--- config.mk ---
export PLATFORM = asap7
export DESIGN_NAME = branch_pattern_table
export DESIGN_NICKNAME = d
export VERILOG_FILES = /design/src/rtl/branch_pattern_table_pkg.sv /design/src/rtl/branch_pattern_table_sat_counter.sv /design/src/rtl/branch_pattern_table.sv
export SDC_FILE = /design/constraint.sdc
export NUM_CORES = 1
export LEC_CHECK = 0
export BUFFER_PORTS_ARGS = -buffer_cell BUFx2_ASAP7_75t_R
export CORE_MARGIN = 1.5
export CORE_UTILIZATION = 55
export CORNER = TC
export DETAILED_ROUTE_END_ITERATION = 6
export PLACE_DENSITY = 0.84
export SETUP_SLACK_MARGIN = 20.0
export SYNTH_ARGS = -nofsm -noshare
export SYNTH_HDL_FRONTEND = slang
export SYNTH_SLANG_ARGS = --single-unit
--- constraint.sdc ---
# times in ps, capacitances in fF
create_clock -name clk -period 470 [get_ports clk]
set_input_delay 117.5 -clock clk [delete_from_list [all_inputs] [get_ports clk]]
set_output_delay 117.5 -clock clk [all_outputs]
set_load 5 [all_outputs]
--- src/rtl/branch_pattern_table_pkg.sv ---
// Shared types and defaults for the branch pattern table.
// Holds the FSM state encoding and the default counter width.
package bp_pkg;

   typedef enum logic {
      INIT = 1'b0,
      RUN  = 1'b1
   } bp_state_e;

   localparam int CTR_W_DEF = 2;

endpackage

--- src/rtl/branch_pattern_table_sat_counter.sv ---
// Saturating up/down counter step: the only place the saturation rule lives.
// Purely combinational: taken counts up to all-ones, not-taken counts down to zero.
module sat_counter #(
   parameter int CTR_W = 2
) (
   input  logic [CTR_W-1:0] cur,
   input  logic             taken,
   output logic [CTR_W-1:0] nxt
);

   localparam logic [CTR_W-1:0] CTR_MAX = '1;
   localparam logic [CTR_W-1:0] CTR_MIN = '0;

   always_comb begin
      // NOTE: default first so every path assigns nxt; otherwise a latch is inferred.
      nxt = cur;
      if (taken) begin
         if (cur != CTR_MAX) nxt = cur + CTR_W'(1);
      end else begin
         if (cur != CTR_MIN) nxt = cur - CTR_W'(1);
      end
   end

endmodule

--- src/rtl/branch_pattern_table.sv ---
// Table of saturating branch-direction counters with a one-entry-per-cycle init sweep,
// registered lookup results and same-cycle update-to-lookup bypass.
module branch_pattern_table
   import bp_pkg::*;
#(
   parameter int   CTR_W    = CTR_W_DEF,
   parameter int   ENTRIES  = 256,
   parameter int   INIT_VAL = 2**(CTR_W-1)-1,
   localparam int  IDX_W    = $clog2(ENTRIES)
) (
   input  logic             clk,
   input  logic             rst,
   input  logic             flush,
   output logic             ready,
   input  logic             lk_valid,
   input  logic [IDX_W-1:0] lk_idx,
   output logic             pred_valid,
   output logic             pred_taken,
   output logic [CTR_W-1:0] pred_ctr,
   input  logic             upd_valid,
   input  logic [IDX_W-1:0] upd_idx,
   input  logic             upd_taken
);

   localparam logic [CTR_W-1:0] INIT_CTR = CTR_W'(INIT_VAL);
   localparam logic [IDX_W-1:0] LAST_IDX = IDX_W'(ENTRIES-1);

   bp_state_e        state_q;
   logic [IDX_W-1:0] sweep_q;
   logic             ready_q;
   logic             pred_valid_q;
   logic             pred_taken_q;
   logic [CTR_W-1:0] pred_ctr_q;
   logic [CTR_W-1:0] pred_ctr_d;

   logic [CTR_W-1:0] table_q [ENTRIES];

   logic             lk_acc;
   logic             upd_acc;
   logic             sweep_wr;
   logic [CTR_W-1:0] upd_cur;
   logic [CTR_W-1:0] upd_nxt;

   assign lk_acc   = lk_valid && ready_q;
   assign upd_acc  = upd_valid && ready_q && !flush;
   assign sweep_wr = (state_q == INIT) && !flush;
   assign upd_cur  = table_q[upd_idx];

   sat_counter #(.CTR_W(CTR_W)) u_sat (
      .cur   (upd_cur),
      .taken (upd_taken),
      .nxt   (upd_nxt)
   );

   // A lookup hitting the entry being updated sees the post-update value.
   assign pred_ctr_d = (upd_acc && (upd_idx == lk_idx)) ? upd_nxt : table_q[lk_idx];

   always_ff @(posedge clk or negedge rst) begin
      if (!rst) begin
         state_q      <= INIT;
         sweep_q      <= '0;
         ready_q      <= 1'b0;
         pred_valid_q <= 1'b0;
         pred_taken_q <= 1'b0;
         pred_ctr_q   <= '0;
      end else begin
         // NOTE: non-blocking assignments so every register samples pre-edge values.
         pred_valid_q <= lk_acc;
         if (lk_acc) begin
            pred_ctr_q   <= pred_ctr_d;
            pred_taken_q <= pred_ctr_d[CTR_W-1];
         end
         case (state_q)
            INIT: begin
               if (flush) begin
                  sweep_q <= '0;
               end else if (sweep_q == LAST_IDX) begin
                  state_q <= RUN;
                  ready_q <= 1'b1;
                  sweep_q <= '0;
               end else begin
                  sweep_q <= sweep_q + IDX_W'(1);
               end
            end
            RUN: begin
               if (flush) begin
                  state_q <= INIT;
                  ready_q <= 1'b0;
                  sweep_q <= '0;
               end
            end
            default: begin
               state_q <= INIT;
               ready_q <= 1'b0;
               sweep_q <= '0;
            end
         endcase
      end
   end

   // NOTE: storage has no reset; the init sweep defines every entry before first use.
   always_ff @(posedge clk) begin
      if (sweep_wr) begin
         table_q[sweep_q] <= INIT_CTR;
      end else if (upd_acc) begin
         table_q[upd_idx] <= upd_nxt;
      end
   end

   assign ready      = ready_q;
   assign pred_valid = pred_valid_q;
   assign pred_taken = pred_taken_q;
   assign pred_ctr   = pred_ctr_q;

endmodule

==> metrics.md, run 1 <==
| Metric | Value |
|---|---|
| Worst-path maximum fanout | `19` |
| Die ar. | `0.001072 mm2` |
| Final WS setup | `-13.66 ps` |
| Syn-to-layout area delta | `10.25%` |
| Routing usage on M4 | `4.630%` |
| Clock Pin Slew Worst Setup and Hold Paths | `20 ps` |
| Setup CP Type | `input pin to flip-flop` |
| Vias in the first global route | `33880` |
| Drt via density | `9.245` |
| Slew margin rel. | `27.12%` |
| Synth unique cells | `46` |
| Grt M3 use | `30.42%` |
| HP Class | `input pin to asynchronous set/reset pin` |
| Post-synth ARST share | `2.476%` |
| Die height | `32.75 um` |
| Drt first pass iters | `5` |
| Final Critical Period | `483.7 ps` |
| Max incr delay on CP | `46 ps` |
| Clock buffer count from CTS | `30` |
| Cts hold-fix bufs | `0` |
| H-tree levels | `1` |
| GR Overflow Total | `0` |
| Total Power | `3.020 mW` |
| Diode count | `0` |
| Global Route M2 Usage | `32.66%` |
| Cell Rows | `109` |
| CP Cell Sequence | `BUFx12f -> BUFx6f -> NOR2x2 -> BUFx6f -> BUFx3 -> OA211x2 -> OR4x1 -> NAND3x1 -> AND4x2 -> OR2x2 -> NOR3x1 -> MAJx2 -> BUFx10 -> BUFx12f -> AO22x1` |
| Worst skew pair latency | `112 ps` |
| 1st-iter DRT viols | `1289` |
| Antenna-violating nets left | `0` |
| Post-placement cell count | `4240` |
| Ys flop type | `DFFHQNx1` |
| Largest net degree at the start of global routing | `86` |
| Routed len/inst | `3.208 um` |
| R2R cell count | `12` |
| Worst Setup EP | `table_q[4][1]$_DFFE_PP_` |
| CTS tree | `done` |
| Crit path from | `upd_idx[1]` |
| Post-Syn Instances | `3894` |
| Total GRT Usage | `14.56%` |
| Final core utilization | `61.38%` |
| Power Dens Cells | `5628 mW/mm2` |
| Fin. max-slew vios | `0` |
| CTS root buffer | `BUFx8` |
| Status | `finished, violations left` |
| Fraction of layout cells with a size suffix above 1 | `36.22%` |
| Pleak | `526.2 nW` |
| # Max-Cap Violations | `0` |
| Post-Layout Cell Count | `4334` |
| Final Cycle Share | `102.9%` |
| Port bufs | `26` |
| CP Launch Type | `input pin` |
| Mean Syn Cell Area | `0.1250 um2` |
| Critical Path RT | `562 ps` |
| CP arrival | `576 ps` |
| Final #Nets | `4061` |
| Slowest stage cell, crit path | `OR4x1` |
| Register area share after synthesis | `31.69%` |
| Bufs on Longest Clock Path | `3` |
| Die W | `32.75 um` |
| Yosys synthesis warning count | `1` |
| Io pins | `27` |
| Yosys reg bits | `525` |
| Global routing's busiest layer | `M2` |
| Fin. Hold Viols | `0` |
| DR vias | `40070` |
| Worst vdd ir | `3.951 mV` |
| Reg-to-Reg Start | `table_q[154][1]$_DFFE_PP_` |
| Final setup viols | `66` |
| Post-synthesis instance area | `486.7 um2` |
| Worst R2R End | `table_q[4][1]$_DFFE_PP_` |
| Worst slew pin tran | `233.2 ps` |
| CORE AREA | `874.1 um2` |
| # DRC | `0` |
| Final Skew | `17.69 ps` |
| Final WL | `13910 um` |
| Starting Density | `55.68%` |
| RSZ-0062 raised after global routing | `yes` |
| Critical path endpoint category | `flip-flop` |
| Clock sinks | `525` |
| First-pass GRT wire length | `19740 um` |
| Final RePlAce weighted congestion | `0.6475` |
| Flop-to-flop setup slack | `-2 ps` |
| Hpwl dp | `9741 um` |
| Max Clk Rate | `2.068 GHz` |
| Failing checks | `setup timing` |
-- state kept, by name (all words and copies together) (netlist names) --
register	count
pred_valid	1
table_q	512
sweep_q	8
ready	1
pred_ctr	1
pred_taken	1
state_q	1
-- layer usage --
| layer | routed length, um | up-vias | share of wire (%) |
|---|---|---|---|
| M7 | 0 | - | 0 |
| M6 | 20 | 0 | 0.14 |
| M5 | 506 | 22 | 3.6 |
| M4 | 2627 | 422 | 19 |
| M3 | 6818 | 4109 | 49 |
| M2 | 3932 | 21430 | 28 |
| M1 | - | 14090 | - |
-- synth_stat cells (7+ instances only) --
| cell | count | area [um2] |
|---|---|---|
| NAND2x1 | 714 | 62.46 |
| DFFHQNx1 | 512 | 149.3 |
| OA211x2 | 426 | 49.69 |
| INVx1 | 408 | 17.85 |
| BUFx2 | 302 | 22.02 |
| AND3x1 | 284 | 24.84 |
| AOI22x1 | 256 | 37.32 |
| AO22x2 | 229 | 33.39 |
| AO21x1 | 124 | 10.85 |
| OA21x2 | 106 | 10.82 |
| AND2x2 | 67 | 5.861 |
| OR3x1 | 61 | 5.336 |
| NOR2x1 | 51 | 4.461 |
| OR4x1 | 47 | 4.797 |
| BUFx6f | 36 | 5.249 |
| OR2x2 | 29 | 2.537 |
| AO221x1 | 27 | 3.937 |
| AO22x1 | 27 | 3.543 |
| BUFx12f | 24 | 6.299 |
| OA33x2 | 24 | 3.499 |
| BUFx3 | 20 | 1.750 |
| OAI21x1 | 17 | 1.983 |
| AOI211x1 | 14 | 2.449 |
| DFFASRHQNx1 | 13 | 4.928 |
| AO32x1 | 10 | 1.166 |
| XNOR2x2 | 10 | 1.604 |
| AO33x2 | 8 | 1.166 |
| OA221x2 | 8 | 1.866 |
| AOI21x1 | 7 | 0.8165 |
-- where the power goes --
| part | switching [mW] | internal (mW) |
|---|---|---|
| Combinational | 0.335 | 0.296 |
| Clock | 0.502 | 0.578 |
| Sequential | 0.000994 | 1.31 |
-- worst min-delay path by stage --
stage | depth (start not counted) | slack [ps] | start | endpoint
3_5_place_dp | 1 | 52 | table_q[13][0]$_DFFE_PP_ | table_q[13][0]$_DFFE_PP_
5_1_grt | 1 | 9 | rst | pred_valid$_DFF_PN0_
3_3_place_gp | 1 | 52 | table_q[142][0]$_DFFE_PP_ | table_q[142][0]$_DFFE_PP_
6_report | 1 | 11 | rst | ready$_DFFE_PN0P_
2_1_floorplan | 1 | 51 | table_q[0][0]$_DFFE_PP_ | table_q[0][0]$_DFFE_PP_
4_1_cts | 1 | 10 | rst | pred_valid$_DFF_PN0_
-- cell usage in the layout, fill, tap and decap left out, types with 4 or more instances in the layout --
cell type      n
XNOR2x2       10
AND2x2        65
BUFx16f       29
OR3x1         61
OA33x2        24
OR4x1         47
NOR2x1        50
DFFASRHQNx1   13
TIEHIx1       13
OA221x2        8
OA211x2      426
BUFx6f       145
BUFx8          5
INVx3          4
AO31x2         5
OR2x2         29
INVx1        405
AO21x1       122
OAI21x1       17
AO22x1        27
AO221x1       27
NAND2x1      714
AO32x1        10
BUFx10        15
DFFHQNx1     512
BUFx2         25
OA22x2         4
BUFx4f        15
AOI211x1      14
AO33x2         8
AOI22x1      256
BUFx12f       59
AO22x2       229
AOI21x1        7
AND3x1       284
OA21x2       106
BUFx3        234
-- layout make-up --
class / count / area, um2
fill: 3945 / 337.5
sequential: 525 / 154.2
tie: 13 / 0.5686
timing repair buffer: 487 / 62.88
inverter: 410 / 18.15
clock inverter: 8 / 1.239
clock buffer: 46 / 12.66
tap: 273 / 7.961
multi-input combinational: 2572 / 278.8
-- worst max-delay path, delay by kind of cell --
| family | cells | cell delay, ps |
|---|---|---|
| AND/OR/NAND/NOR | 6 | 166 |
| adder cells (fa/ha/maj) | 1 | 34 |
| buffers and inverters | 6 | 154 |
| AO/OA/AOI/OAI | 2 | 62 |
-- stage by stage --
step           hold slack (ps)  TNS [ps]  setup slack (ps)  cell area [um2]
5_1_grt                  9.094    -16.11            -3.819            536.5
3_5_place_dp             52.26    -46833            -102.4            509.1
4_1_cts                  10.32         0             20.39            530.7
3_3_place_gp             51.89    -45854            -100.8            509.1
2_1_floorplan            50.65    -11744            -26.42            490.2
6_report                 10.80    -479.8            -13.66            536.5
-- timing repair --
item / 4_1_cts / 5_1_grt
setup buffers: 12 / 3
pin swaps: 10 / 56
resized for setup: 96 / 70
gates cloned: 9 / 16
endpoints found under the setup margin: 477 / 468
-- kinds of logic (layout without fill, tap and decap cells) --
kind of cell	Yosys count	in the layout	share of synthesized area [%]
buffers and inverters	796	951	11.05
XOR/XNOR	11	11	0.3625
AND/OR/NAND/NOR	1265	1265	22.99
flip-flops	525	525	31.69
adder cells (fa/ha/maj)	1	1	0.02696
other	1	13	0.008988
AO/OA/AOI/OAI	1295	1295	33.87
(Power assumes the default switching activity.)
==> run 2, diff against run 1 <==
- SETUP_SLACK_MARGIN: 20.0 -> 2.0
==> run 2 against run 1 <==
The run still ends with setup timing unresolved. Sequential share of layout area rose by 0.47 points. Global-route usage fell by 0.18 points. Critical path depth rose by 2. Via count fell by 1.0%. Clock skew fell by 1.0 ps. Register-to-register slack improved by 6 ps. Critical endpoint is now table_q[48][0]$_DFFE_PP_. Largest power group unchanged.
==> metrics.md, run 2 (synthesis gave the netlist of run 1 again) <==
| Metric | Value |
|---|---|
| Status | `finished, violations left` |
| Failing checks | `setup timing` |
| Clock power frac | `36.5%` |
| # fillers | `4053` |
| Pleak | `511.8 nW` |
| Worst Setup EP | `table_q[48][0]$_DFFE_PP_` |
| First-pass GRT wire length | `19540 um` |
| Post-Layout Cell Count | `4304` |
| Total Power | `2.952 mW` |
| Internal power | `2.133 mW` |
| # DRC | `0` |
| Final #Nets | `4031` |
| Critical path endpoint category | `flip-flop` |
| RSZ-0062 raised after global routing | `yes` |
| Commonest cells after routing, fill and taps aside | `NAND2x1, DFFHQNx1, OA211x2` |
| Starting Density | `55.68%` |
| Bufs on Longest Clock Path | `3` |
| Final RePlAce weighted congestion | `0.6475` |
| H-tree levels | `1` |
| Design area | `527.9 um2` |
| CP arrival | `575 ps` |
| Fin. Hold Viols | `0` |
| Setup TNS Final | `-1350 ps` |
| Fin. max-slew vios | `0` |
| Sw power | `818.7 uW` |
| Reg-to-Reg Start | `table_q[159][1]$_DFFE_PP_` |
| Clock Pin Slew Worst Setup and Hold Paths | `19 ps` |
| CTS root buffer | `BUFx8` |
| Drt first pass iters | `6` |
| Clock buffer count from CTS | `30` |
| Place WS | `-102.4 ps` |
| Worst R2R End | `table_q[48][0]$_DFFE_PP_` |
| Max FFs per register | `512` |
| Final Skew | `16.65 ps` |
| Fraction of layout cells with a size suffix above 1 | `35.67%` |
| Cell Rows | `109` |
| Final WS setup | `-13.43 ps` |
| Crit path from | `upd_idx[0]` |
| Worst skew pair latency | `110 ps` |
| Final core utilization | `60.39%` |
| R2R cell count | `14` |
| Comb power frac | `19.2%` |
| Die W | `32.75 um` |
| Antenna-violating nets left | `0` |
| Die ar. | `0.001072 mm2` |
| Worst hold margin | `10.46 ps` |
| Final Critical Period | `483.4 ps` |
| Flop-to-flop setup slack | `4 ps` |
| Final WL | `13550 um` |
| Cts hold-fix bufs | `0` |
| Clock sinks | `525` |
| Port bufs | `26` |
| Hpwl dp | `9741 um` |
| Drt via density | `9.214` |
| Total GRT Usage | `14.38%` |
| Final setup viols | `240` |
| Die height | `32.75 um` |
| Setup CP Type | `input pin to flip-flop` |
| Io pins | `27` |
| Post-placement cell count | `4240` |
| Largest Register | `table_q` |
| Final Cycle Share | `102.9%` |
| Largest regs | `table_q (512), sweep_q (8)` |
| 1st-iter DRT viols | `1224` |
| GR Overflow Total | `0` |
| Syn-to-layout area delta | `8.470%` |
| Most common cell after layout, fill and taps aside | `NAND2x1` |
| Critical Path RT | `562 ps` |
| Worst slew pin tran | `229.2 ps` |
| Worst-path maximum fanout | `25` |
| Slew margin rel. | `28.37%` |
| HP Class | `input pin to asynchronous set/reset pin` |
| Worst vdd ir | `4.019 mV` |
| CORE AREA | `874.1 um2` |
| Switching share of power | `27.74%` |
| Sequential share of power | `44.3%` |
| Max Clk Rate | `2.069 GHz` |
| Power Dens Cells | `5592 mW/mm2` |
| Diode count | `0` |
| Routed len/inst | `3.148 um` |
| # Max-Cap Violations | `0` |
| Largest net degree at the start of global routing | `86` |
| DR vias | `39660` |
| CP Launch Type | `input pin` |
| Vias in the first global route | `33710` |
| Cell Area, Placed | `509.1 um2` |
| CTS tree | `done` |
==> run 2: changes by cell type in the layout (fill, tap and decap cells not counted), moves of 2 or more <==
cell / delta
BUFx4: -2
BUFx12f: -31
BUFx3: +8
BUFx6f: -3
AND2x2: +2
AND2x4: -2
BUFx4f: -2
==> run 2: worst min-delay path by stage <==
stage / start / endpoint / slack, ps / depth (start not counted)
2_1_floorplan: table_q[0][0]$_DFFE_PP_ / table_q[0][0]$_DFFE_PP_ / 51 / 1
3_3_place_gp: table_q[142][0]$_DFFE_PP_ / table_q[142][0]$_DFFE_PP_ / 52 / 1
3_5_place_dp: table_q[13][0]$_DFFE_PP_ / table_q[13][0]$_DFFE_PP_ / 52 / 1
4_1_cts: rst / pred_valid$_DFF_PN0_ / 10 / 1
5_1_grt: rst / pred_valid$_DFF_PN0_ / 9 / 1
6_report: rst / ready$_DFFE_PN0P_ / 10 / 1
==> run 2: final cells by class <==
cell class	count	area, um2	share of cell area (%)
Multi-Input combinational cell	2572	278.7	52.79
Sequential cell	525	154.2	29.22
Timing Repair Buffer	457	54.46	10.32
Inverter	410	18.11	3.430
Clock buffer	46	12.66	2.397
Tap cell	273	7.961	1.508
Clock inverter	8	1.239	0.2348
Tie cell	13	0.5686	0.1077
==> run 2: critical path: stages <==
cell and delay [ps]:
BUFx8 27, BUFx12f 29, BUFx6f 28, NAND2x1 8, OA211x2 37, OA21x2 26, OR4x1 41, AO31x2 24
OA22x2 24, AO21x1 25, BUFx3 21, AO31x2 23, NAND2x2 20, BUFx6f 23, BUFx6f 22, BUFx12f 26
AOI22x1 17
==> run 2: layer usage <==
metal | GRT usage, % | wire [um] | vias up
M2 | 32.68 | 3920 | 21180
M7 | 0 | 0 | -
M6 | 0 | 15 | 0
M4 | 4.220 | 2526 | 391
M5 | 2.747 | 454 | 8
M3 | 30.05 | 6633 | 4055
M1 | - | - | 14030
==> run 2: power groups by stage <==
stage          Clock [mW]  Sequential, mW  Combinational, mW
2_1_floorplan           0            1.35              0.449
5_1_grt              1.11            1.31              0.576
6_report             1.08            1.31              0.567
3_3_place_gp            0            1.35              0.517
4_1_cts              1.07            1.31              0.520
3_5_place_dp            0            1.35              0.518
==> run 2: timing repair <==
| action | 4_1_cts | 5_1_grt |
|---|---|---|
| setup buffers | 0 | 6 |
| cloned | 0 | 4 |
| pin swaps | 0 | 3 |
| gates resized for setup | 2 | 56 |
| setup endpoints to repair | 3 | 407 |
